`config.mk`:
```
export PLATFORM = ihp-sg13g2
export DESIGN_NAME = ahb_lite_xbar_n
export DESIGN_NICKNAME = d
export VERILOG_FILES = /design/src/rtl/ahb_xbar_pkg.sv /design/src/rtl/ahb_dflt_rsp.sv /design/src/rtl/ahb_lite_xbar_n.sv
export SDC_FILE = /design/constraint.sdc
export NUM_CORES = 1
export LEC_CHECK = 0
export BUFFER_PORTS_ARGS = -buffer_cell sg13g2_buf_4
export CORE_MARGIN = 30
export CORE_UTILIZATION = 27
export CTS_BUF_LIST = sg13g2_buf_8
export CTS_CLUSTER_SIZE = 5
export DETAILED_ROUTE_END_ITERATION = 6
export GPL_TIMING_DRIVEN = 0
export PLACE_DENSITY = 0.9
export SLEW_MARGIN = 20
export SYNTH_ARGS = -nofsm -noshare
export SYNTH_HDL_FRONTEND = slang
export SYNTH_SLANG_ARGS = --single-unit
```
`constraint.sdc`:
```
create_clock -name pll_core_cpuclk -period 2.6 [get_ports pll_core_cpuclk]
set_input_delay 0.13 -clock pll_core_cpuclk [delete_from_list [all_inputs] [get_ports pll_core_cpuclk]]
set_output_delay 0.13 -clock pll_core_cpuclk [all_outputs]
set_load 0.005 [all_outputs]
```
`src/rtl/ahb_xbar_pkg.sv`:
```
// ahb_xbar_pkg: shared AHB-Lite encodings and crossbar FSM states
package ahb_xbar_pkg;
  localparam logic [1:0] HTRANS_IDLE   = 2'b00;
  localparam logic [1:0] HTRANS_BUSY   = 2'b01;
  localparam logic [1:0] HTRANS_NONSEQ = 2'b10;
  localparam logic [1:0] HTRANS_SEQ    = 2'b11;
  localparam logic [1:0] HRESP_OKAY    = 2'b00;
  localparam logic [1:0] HRESP_ERROR   = 2'b01;
  typedef enum logic [1:0] {IDLE, DATA, ERR1, ERR2} xbar_state_e;
endpackage

```
`src/rtl/ahb_dflt_rsp.sv`:
```
// ahb_dflt_rsp: crossbar data-phase FSM and built-in default slave (two-cycle ERROR)
module ahb_dflt_rsp
  import ahb_xbar_pkg::*;
(
  input  logic        clk,
  input  logic        rst,
  input  logic        hready,
  input  logic        req_slv,
  input  logic        req_dflt,
  input  logic        abort,
  output xbar_state_e state,
  output logic        dflt_hready,
  output logic [1:0]  dflt_hresp
);
  xbar_state_e state_q, state_d;
  // a stalled data phase can only be in DATA; every ready cycle accepts the next transfer
  always_comb begin
    state_d = state_q == ERR1 ? ERR2 :
              !hready         ? (abort ? ERR1 : DATA) :
              req_dflt        ? ERR1 :
              req_slv         ? DATA : IDLE;
  end
  always_ff @(posedge clk) begin
    state_q <= rst ? IDLE : state_d;
  end
  assign state       = state_q;
  assign dflt_hready = state_q != ERR1;
  assign dflt_hresp  = (state_q == ERR1 || state_q == ERR2) ? HRESP_ERROR : HRESP_OKAY;
endmodule

```
`src/rtl/ahb_lite_xbar_n.sv`:
```
// ahb_lite_xbar_n: single-master AHB-Lite interconnect with base/mask decode, SMPU deny,
// default error slave and a hang watchdog that quarantines stalled slaves.
module ahb_lite_xbar_n
  import ahb_xbar_pkg::*;
#(
  parameter int                        NUM_SLV     = 4,
  parameter int                        ADDR_W      = 32,
  parameter int                        DATA_W      = 32,
  parameter logic [NUM_SLV*ADDR_W-1:0] SLV_BASE    = {NUM_SLV{32'h0}},
  parameter logic [NUM_SLV*ADDR_W-1:0] SLV_MASK    = {NUM_SLV{32'hF000_0000}},
  parameter int                        TIMEOUT_CYC = 256
)(
  input  logic                      pll_core_cpuclk,
  input  logic                      sys_rst,
  input  logic [ADDR_W-1:0]         m_haddr,
  input  logic [1:0]                m_htrans,
  input  logic                      m_hwrite,
  input  logic [2:0]                m_hsize,
  input  logic [2:0]                m_hburst,
  input  logic [3:0]                m_hprot,
  input  logic [DATA_W-1:0]         m_hwdata,
  output logic [DATA_W-1:0]         m_hrdata,
  output logic                      m_hready,
  output logic [1:0]                m_hresp,
  input  logic                      smpu_deny,
  input  logic                      clear_hung,
  output logic [NUM_SLV-1:0]        s_hsel,
  output logic [ADDR_W-1:0]         s_haddr,
  output logic [1:0]                s_htrans,
  output logic                      s_hwrite,
  output logic [2:0]                s_hsize,
  output logic [2:0]                s_hburst,
  output logic [3:0]                s_hprot,
  output logic [DATA_W-1:0]         s_hwdata,
  output logic                      s_hready_in,
  input  logic [NUM_SLV*DATA_W-1:0] s_hrdata,
  input  logic [NUM_SLV-1:0]        s_hreadyout,
  input  logic [NUM_SLV*2-1:0]      s_hresp,
  output logic [NUM_SLV-1:0]        hung_mask,
  output logic                      timeout_evt
);
  localparam int WCW = TIMEOUT_CYC < 2 ? 1 : $clog2(TIMEOUT_CYC + 1);
  localparam int IW  = NUM_SLV < 2 ? 1 : $clog2(NUM_SLV);
  xbar_state_e        state;
  logic               active, hit, req_slv, req_dflt, in_data, abort, dflt_hready;
  logic [1:0]         dflt_hresp;
  logic [IW-1:0]      win, sel;
  logic [NUM_SLV:0]   dsel_q, dsel_d;
  logic [WCW-1:0]     wcnt_q, wcnt_d;
  logic [NUM_SLV-1:0] hung_mask_q, hung_mask_d;
  logic               timeout_evt_q, timeout_evt_d;
  // descending scan so the lowest matching index is the one left in win
  always_comb begin
    hit = 1'b0;
    win = '0;
    for (int i = NUM_SLV - 1; i >= 0; i--)
      if ((m_haddr & SLV_MASK[i*ADDR_W +: ADDR_W]) == (SLV_BASE[i*ADDR_W +: ADDR_W] & SLV_MASK[i*ADDR_W +: ADDR_W])) begin
        hit = 1'b1;
        win = IW'(i);
      end
  end
  always_comb begin
    sel = '0;
    for (int i = 0; i < NUM_SLV; i++)
      if (dsel_q[i]) sel = IW'(i);
  end
  assign active   = !(m_htrans inside {HTRANS_IDLE, HTRANS_BUSY});
  assign req_slv  = active && hit && !smpu_deny && !hung_mask_q[win];
  assign req_dflt = active && !req_slv;
  assign s_hsel   = req_slv ? NUM_SLV'(1) << win : '0;
  assign in_data  = state == DATA;
  assign m_hready = in_data ? s_hreadyout[sel] : dflt_hready;
  assign m_hresp  = in_data ? s_hresp[sel*2 +: 2] : dflt_hresp;
  assign m_hrdata = in_data ? s_hrdata[sel*DATA_W +: DATA_W] : '0;
  assign abort    = TIMEOUT_CYC != 0 && in_data && !m_hready && wcnt_q == WCW'(TIMEOUT_CYC - 1);
  always_comb begin
    dsel_d        = m_hready ? {!req_slv, s_hsel} : dsel_q;
    wcnt_d        = in_data && !m_hready ? wcnt_q + 1'b1 : '0;
    timeout_evt_d = abort;
    hung_mask_d   = (clear_hung ? '0 : hung_mask_q) | (timeout_evt_q ? dsel_q[NUM_SLV-1:0] : '0);
  end
  always_ff @(posedge pll_core_cpuclk) begin
    if (sys_rst) begin
      dsel_q        <= {1'b1, {NUM_SLV{1'b0}}};
      wcnt_q        <= '0;
      timeout_evt_q <= 1'b0;
      hung_mask_q   <= '0;
    end else begin
      dsel_q        <= dsel_d;
      wcnt_q        <= wcnt_d;
      timeout_evt_q <= timeout_evt_d;
      hung_mask_q   <= hung_mask_d;
    end
  end
  ahb_dflt_rsp u_dflt (
    .clk        (pll_core_cpuclk),
    .rst        (sys_rst),
    .hready     (m_hready),
    .req_slv    (req_slv),
    .req_dflt   (req_dflt),
    .abort      (abort),
    .state      (state),
    .dflt_hready(dflt_hready),
    .dflt_hresp (dflt_hresp)
  );
  assign s_haddr     = m_haddr;
  assign s_htrans    = m_htrans;
  assign s_hwrite    = m_hwrite;
  assign s_hsize     = m_hsize;
  assign s_hburst    = m_hburst;
  assign s_hprot     = m_hprot;
  assign s_hwdata    = m_hwdata;
  assign s_hready_in = m_hready;
  assign hung_mask   = hung_mask_q;
  assign timeout_evt = timeout_evt_q;
endmodule
```
==> impl_metrics.tcl, run 1 <==
set metrics [dict create \
    grt_max_degree 9 \
    period_needed_ps 1280 \
    cp.arrival_ps 1150 \
    synth-main-ff-cell "dfrbpq_1" \
    holdBufCountCts 0 \
    rows 23 \
    drt_iter0_drc 31 \
    synth_cell_types 27 \
    tightestPinTransition_ps 174 \
    netlist_instances 195 \
    grt_util_all_layers 0.0767 \
    via_per_inst 4.16 \
    setup_viol 0 \
    io_buffers 159 \
    gp_congestion 0.678 \
    hold_path.class "input pin to flip-flop" \
    grt.overflow.total 0 \
    final_core_util 0.608 \
    insertedDiodeCount 0 \
    layout_commonest_cell "buf_4" \
    yosys_warnings 1 \
    ant_nets 0 \
    maxClockFrequency_mhz 783 \
    cts_max_level 1 \
    area_growth_pct 115 \
    finalSetupTns_ps 0 \
    rsz0062_at_grt "false" \
    die_w_um 150 \
    die_h_um 150 \
    taps 0 \
    post-route-drc-count 0 \
    antenna_found_initial 0 \
    seq_area_frac_synth 0.311 \
    cts_buffers 3 \
    wl_per_cell_um 34.8 \
    report.final.hold_viol_count 0 \
    ioPinCount 343 \
    cts_max_path_buffers 2 \
    num_vias 1575 \
    cts.clk_slew.worst_paths_ps 30 \
    cts_setup_buffers 0 \
    drv_fanout 0 \
    clk_latency_ps 130 \
    final_cell_mix "159 x buf_4, 89 x buf_1, 33 x and2_1" \
    relSlewSlack 0.931 \
    cp-end-kind "primary output" \
    worstSetupStartpointType "flip-flop" \
    finClkSkew_ps 0.285 \
    nets 602 \
    ys_ff_latch 14 \
    grt_pass1_wl_mm 17.1 \
    ir_worst_vdd_mv 1.30 \
    clock_sinks 14 \
    wl_mm 13.2 \
    drv_slew 0 \
    max_cap_viol_count 0 \
    synth_area_um2 2200 \
    design.die.area_um2 22600 \
    dr.pass1.iters 4 \
    coreArea_um2 7800 \
    drive_gt1_frac 0.446 \
    grt_pass1_vias 1761 \
    crit_type "flip-flop to primary output" \
    worstPathMaxFanout 8 \
    avgSynthCellArea_um2 11.3 \
    power_density_nw_per_um2 140 \
    crit_required_ps 2470 \
    dp_hpwl_mm 12.6 \
    cts_root_buf "buf_8" \
    cts_tree "built" \
    period_share 0.491 \
    initial_utilization 0.282 \
    power.leakage_nw 245 \
    cts_resized 0 \
    status "complete, no violations" \
]
cells by family (layout without fill, tap and decap cells):
| logic type | count (synthesis) | after routing | share of synthesized area |
|---|---|---|---|
| compound gates | 9 | 9 | 0.0395 |
| xor+xnor | 8 | 8 | 0.0527 |
| buf+inv | 94 | 260 | 0.307 |
| flops | 14 | 14 | 0.311 |
| other cells | 2 | 20 | 0.00658 |
| simple gates | 68 | 68 | 0.283 |
metal layers:
metal	up-vias	routed length [um]	GRT usage
Metal3	10	6470	0.139
Metal1	884	-	-
Metal5	-	0	0
Metal4	0	62	0
Metal2	681	6660	0.171
where the power goes:
group / switching, mW / internal, mW
Clock: 0.0489 / 0.0852
Sequential: 0.00388 / 0.296
Combinational: 0.0793 / 0.149
critical path: stages, from the launching register on:
cell	delay (ps)
dfrbpq_1	250
inv_1	100
nor2_2	170
buf_2	130
buf_1	140
and2_1	130
buf_4	90
per-stage QoR:
step	setup WS [ps]	hold WS [ps]	instance area (um^2)	total power, mW	instances
floorplan	1760	183	2340	0.366	213
global placement	1630	272	4640	0.525	372
detailed placement	1480	276	4670	0.532	376
CTS	1320	139	4740	0.666	379
global route	1210	147	4740	0.690	379
finish	1320	142	4740	0.663	379
worst paths after layout:
path                                      start           end  slack [ps]  cells after the start
worst min register to register        dsel_q[0]  hung_mask[0]         310                      2
worst min-delay path                    sys_rst  hung_mask[0]         140                      2
worst max register to register  u_dflt.state[0]     wcnt_q[7]        1630                      5
worst max-delay path            u_dflt.state[0]  m_hrdata[14]        1320                      6
area by class of cell:
type | instances | area [um^2]
Timing Repair Buffer | 163 | 2340
Clock buffer | 3 | 70.8
Multi-Input combinational cell | 85 | 827
Fill cell | 406 | 3060
Inverter | 6 | 32.7
Sequential cell | 14 | 686
Tie cell | 20 | 145
Buffer | 88 | 644
cell usage after synthesis (2+ instances only):
| cell | number | area [um^2] |
|---|---|---|
| nand2_1 | 4 | 29.0 |
| nand3_1 | 2 | 18.1 |
| buf_1 | 85 | 617 |
| buf_2 | 3 | 27.2 |
| nor2_1 | 14 | 102 |
| inv_1 | 6 | 32.7 |
| and2_1 | 33 | 299 |
| xor2_1 | 5 | 72.6 |
| xnor2_1 | 3 | 43.5 |
| nor3_1 | 2 | 18.1 |
| nand4_1 | 4 | 43.5 |
| a21oi_1 | 4 | 36.3 |
| o21ai_1 | 3 | 27.2 |
| dfrbpq_1 | 14 | 686 |
flip-flops by register name, indices dropped and copies added (netlist names):
register      count
dsel_q            1
hung_mask         1
timeout_evt       1
u_dflt.state      2
wcnt_q            9
No activity file was read; power rests on OpenSTA's default activity.
==> run 2, diff against run 1 <==
Settings changed: CORE_UTILIZATION 27 to 25, PLACE_DENSITY 0.9 to 0.84.
Clock period 2.6 ns to 1.3 ns, I/O delays scaled along.
==> impl_metrics.tcl, run 2 (synthesis results as in run 1) <==
set metrics [dict create \
    status "complete, no violations" \
    worst-r2r-setup-slack_ps 370 \
    area_growth_pct 115 \
    num-fill-cells 470 \
    crit_type "flip-flop to primary output" \
    max_cap_viol_count 0 \
    gp_congestion 0.629 \
    worstSetupStartpoint "u_dflt.state[0]" \
    cp-end-kind "primary output" \
    finalSetupTns_ps 0 \
    dp.cells 376 \
    cp.arrival_ps 1110 \
    place_area_um2 4670 \
    ioPinCount 343 \
    initial_utilization 0.260 \
    holdWs_ps 73.5 \
    grt_util_all_layers 0.0675 \
    report.power.total_mw 1.32 \
    insertedDiodeCount 0 \
    dr.pass1.iters 4 \
    cts_buffers 3 \
    clk_latency_ps 130 \
    hold_path.class "input pin to flip-flop" \
    crit_required_ps 1240 \
    worstPathMaxFanout 8 \
    grt_pass1_vias 1724 \
    dp_slack_ps 264 \
    holdBufCountCts 0 \
    rsz0062_at_grt "false" \
    power.leakage_nw 283 \
    cts_tree "built" \
    final_cells 379 \
    io_buffers 159 \
    clock_sinks 14 \
    antenna_found_initial 0 \
    maxClockFrequency_mhz 848 \
    grt.overflow.total 0 \
    cts_root_buf "buf_8" \
    cts_max_level 1 \
    reg2reg_depth 5 \
    rows 24 \
    report.final.hold_viol_count 0 \
    metal2Wirelength_mm 6.23 \
    grt_max_degree 9 \
    design_area_um2 4740 \
    multi_input_area_um2 827 \
    dr_wl_metal4_um 52 \
    drive_gt1_frac 0.446 \
    largest_reg_flops 9 \
    cts_resized 0 \
    taps 0 \
    via_per_inst 4.03 \
    layout_commonest_cell "buf_4" \
    power_density_nw_per_um2 278 \
    ir_worst_vdd_mv 2.34 \
    die_h_um 154 \
    tightestPinTransition_ps 184 \
    hold_path_startpoint "sys_rst" \
    nets 602 \
    final_core_util 0.559 \
    regMostFlops "wcnt_q" \
    cts_setup_buffers 0 \
    cts.clk_slew.worst_paths_ps 30 \
    dp_hpwl_mm 11.9 \
    cts_max_path_buffers 2 \
    design.die.area_um2 23700 \
    num_vias 1529 \
    ant_nets 0 \
    die_w_um 154 \
    setup_viol 0 \
    worstReg2RegEnd "wcnt_q[3]" \
    regArea_um2 686 \
    drv_fanout 0 \
    post-route-drc-count 0 \
    fin_ws_ps 121 \
    r2r_start "u_dflt.state[0]" \
    final_cell_mix "159 x buf_4, 89 x buf_1, 33 x and2_1" \
    drv_slew 0 \
    min_to "dsel_q[0]" \
    period_share 0.907 \
    wl_metal3_mm 6.15 \
    relSlewSlack 0.927 \
    worstSetupStartpointType "flip-flop" \
    period_needed_ps 1180 \
    wl_per_cell_um 32.8 \
    drt_iter0_drc 38 \
    finClkSkew_ps 0.486 \
    holdPathStages 2 \
    grt_pass1_wl_mm 16.1 \
    wl_mm 12.4 \
    coreArea_um2 8490 \
]
run 2: cell counts in the layout (fill, tap and decap cells not counted):
Identical to the previous run, type by type.
run 2: worst max path at each step:
stage	end	slack [ps]
after floorplan	wcnt_q[7]	460
after global placement	m_hrdata[26]	400
after detailed placement	m_hrdata[22]	260
after CTS	m_hrdata[22]	100
after global routing	m_hrdata[29]	20
final	m_hrdata[13]	120
run 2: per-layer routing:
layer,part of all wire,global-route usage,vias to the layer above
Metal4,0.0042,0,0
Metal5,0,0,-
Metal1,-,-,881
Metal3,0.49,0.120,8
Metal2,0.50,0.153,640
run 2: power by group:
group | internal (mW) | switching (mW) | total, mW
combinational | 0.299 | 0.154 | 0.452
clock | 0.170 | 0.0975 | 0.268
sequential | 0.592 | 0.00707 | 0.599
total | 1.06 | 0.258 | 1.32
run 2: cell type report:
class,count,area share
Timing Repair Buffer,163,0.493
Clock buffer,3,0.0149
Inverter,6,0.00689
Buffer,88,0.136
Multi-Input combinational cell,85,0.174
Tie cell,20,0.0306
Sequential cell,14,0.145
run 2: worst max-delay path: stages, from the launching register on:
cell      delay [ps]
dfrbpq_1         240
inv_1             80
nor2_2           170
buf_2            130
buf_1            140
and2_1           130
buf_4             90
==> run 3, diff against run 2 <==
Settings changed: ABC_CLOCK_PERIOD_IN_PS set to 1300, GPL_TIMING_DRIVEN 0 to unset.
==> impl_metrics.tcl, run 3 (synthesis results as in run 1) <==
set metrics [dict create \
    cts_setup_buffers 0 \
    nets 445 \
    period_share 0.833 \
    final_cells 222 \
    setup_viol 0 \
    wl_metal3_mm 4.28 \
    finClkSkew_ps 2.35 \
    metal2Wirelength_mm 3.40 \
    rows 24 \
    die_h_um 154 \
    hold_path_startpoint "sys_rst" \
    clk_latency_ps 130 \
    relSlewSlack 0.917 \
    cts_tree "built" \
    cts_max_path_buffers 2 \
    num-fill-cells 555 \
    grt_max_degree 9 \
    cp-end-kind "primary output" \
    ir_worst_vdd_mv 3.31 \
    worstPathCellList "inv_1 > nor2_2 > buf_1 > and2_1 > buf_4" \
    cts.clk_slew.worst_paths_ps 30 \
    period_needed_ps 1080 \
    drt_iter0_drc 25 \
    r2r_start "u_dflt.state[0]" \
    tightestPinTransition_ps 209 \
    holdPathStages 2 \
    dp_hpwl_mm 7.27 \
    worstSetupStartpointType "flip-flop" \
    dr_wl_metal4_um 43 \
    rsz0062_at_grt "false" \
    regArea_um2 686 \
    ant_nets 0 \
    largest_reg_flops 9 \
    insertedDiodeCount 0 \
    grt_pass1_wl_mm 10.4 \
    max_cap_viol_count 0 \
    gp_congestion 0.614 \
    area_growth_pct 39.5 \
    coreArea_um2 8490 \
    cts_max_level 1 \
    drive_gt1_frac 0.423 \
    dp.cells 219 \
    antenna_found_initial 0 \
    power.leakage_nw 363 \
    power_density_nw_per_um2 360 \
    cp.arrival_ps 1020 \
    worstSetupStartpoint "u_dflt.state[0]" \
    via_per_inst 4.78 \
    critPathSlowestCell "dfrbpq_1" \
    crit_type "flip-flop to primary output" \
    cts_buffers 3 \
    status "complete, no violations" \
    cts_root_buf "buf_8" \
    maxClockFrequency_mhz 923 \
    hold_path.class "input pin to flip-flop" \
    worstPathMaxFanout 8 \
    regMostFlops "wcnt_q" \
    num_vias 1062 \
    die_w_um 154 \
    layout_commonest_cell "buf_4" \
    dp_slack_ps 340 \
    max_stage_delay_ps 240 \
    holdWs_ps 74.2 \
    cts_resized 0 \
    grt_util_all_layers 0.0428 \
    grt.overflow.total 0 \
    fin_ws_ps 217 \
    ioPinCount 343 \
    worst-r2r-setup-slack_ps 350 \
    initial_utilization 0.260 \
    taps 0 \
    clock_sinks 14 \
    grt_pass1_vias 1173 \
    worstReg2RegEnd "wcnt_q[1]" \
    dr.pass1.iters 2 \
    min_to "dsel_q[0]" \
    crit_required_ps 1240 \
    finalSetupTns_ps 0 \
    design.die.area_um2 23700 \
    final_cell_mix "87 x buf_4, 33 x and2_1, 14 x nor2_1, 14 x dfrbpq_1, 14 x tiehi" \
    post-route-drc-count 0 \
    holdBufCountCts 0 \
    wl_per_cell_um 34.8 \
    drv_fanout 0 \
    reg2reg_depth 5 \
    report.final.hold_viol_count 0 \
    drv_slew 0 \
    io_buffers 87 \
    multi_input_area_um2 827 \
    wl_mm 7.73 \
]
[run 3: cell count changes in the layout (fill, tap and decap cells not counted), sizes merged]
cell | previous run | this run
buf | 254 | 97
[run 3: power breakdown]
group | switching [mW] | total [mW] | internal [mW]
Sequential | 0.00688 | 0.599 | 0.592
Clock | 0.0947 | 0.265 | 0.170
Combinational | 0.0863 | 0.245 | 0.159
[run 3: final cells by class]
class | instances | area share
sequential | 14 | 0.223
timing repair buffer | 94 | 0.427
multi-input combinational | 85 | 0.269
clock buffer | 3 | 0.0230
inverter | 6 | 0.0106
tie | 20 | 0.0472
[run 3: per-layer routing]
metal   part of all wire  up-vias  GRT usage
Metal1                 -      575          -
Metal2              0.44      473     0.0841
Metal3              0.55       14     0.0854
Metal4            0.0056        0   0.000953
Metal5                 0        -          0
[run 3: how the worst max path moves through the flow]
stage	end	slack, ps	depth (start not counted)
global placement	m_hrdata[26]	360	5
finish	m_hrdata[25]	220	5
detailed placement	m_hrdata[25]	340	5
global route	m_hrdata[25]	110	5
CTS	m_hrdata[25]	200	5
floorplan	wcnt_q[7]	460	4
[run 3: stage by stage]
stage / instance area (um^2) / util / power (mW)
4_1_cts: 3080 / 0.362 / 1.12
3_5_place_dp: 3000 / 0.354 / 0.852
3_3_place_gp: 3000 / 0.354 / 0.847
6_report: 3080 / 0.362 / 1.11
5_1_grt: 3080 / 0.362 / 1.15
2_1_floorplan: 2340 / - / 0.732
[run 3: critical path, delay by kind of cell, from the launching register on]
family,cells,cell delay [ps]
flip-flops,1,240
AND/OR/NAND/NOR,2,290
buffers and inverters,3,360
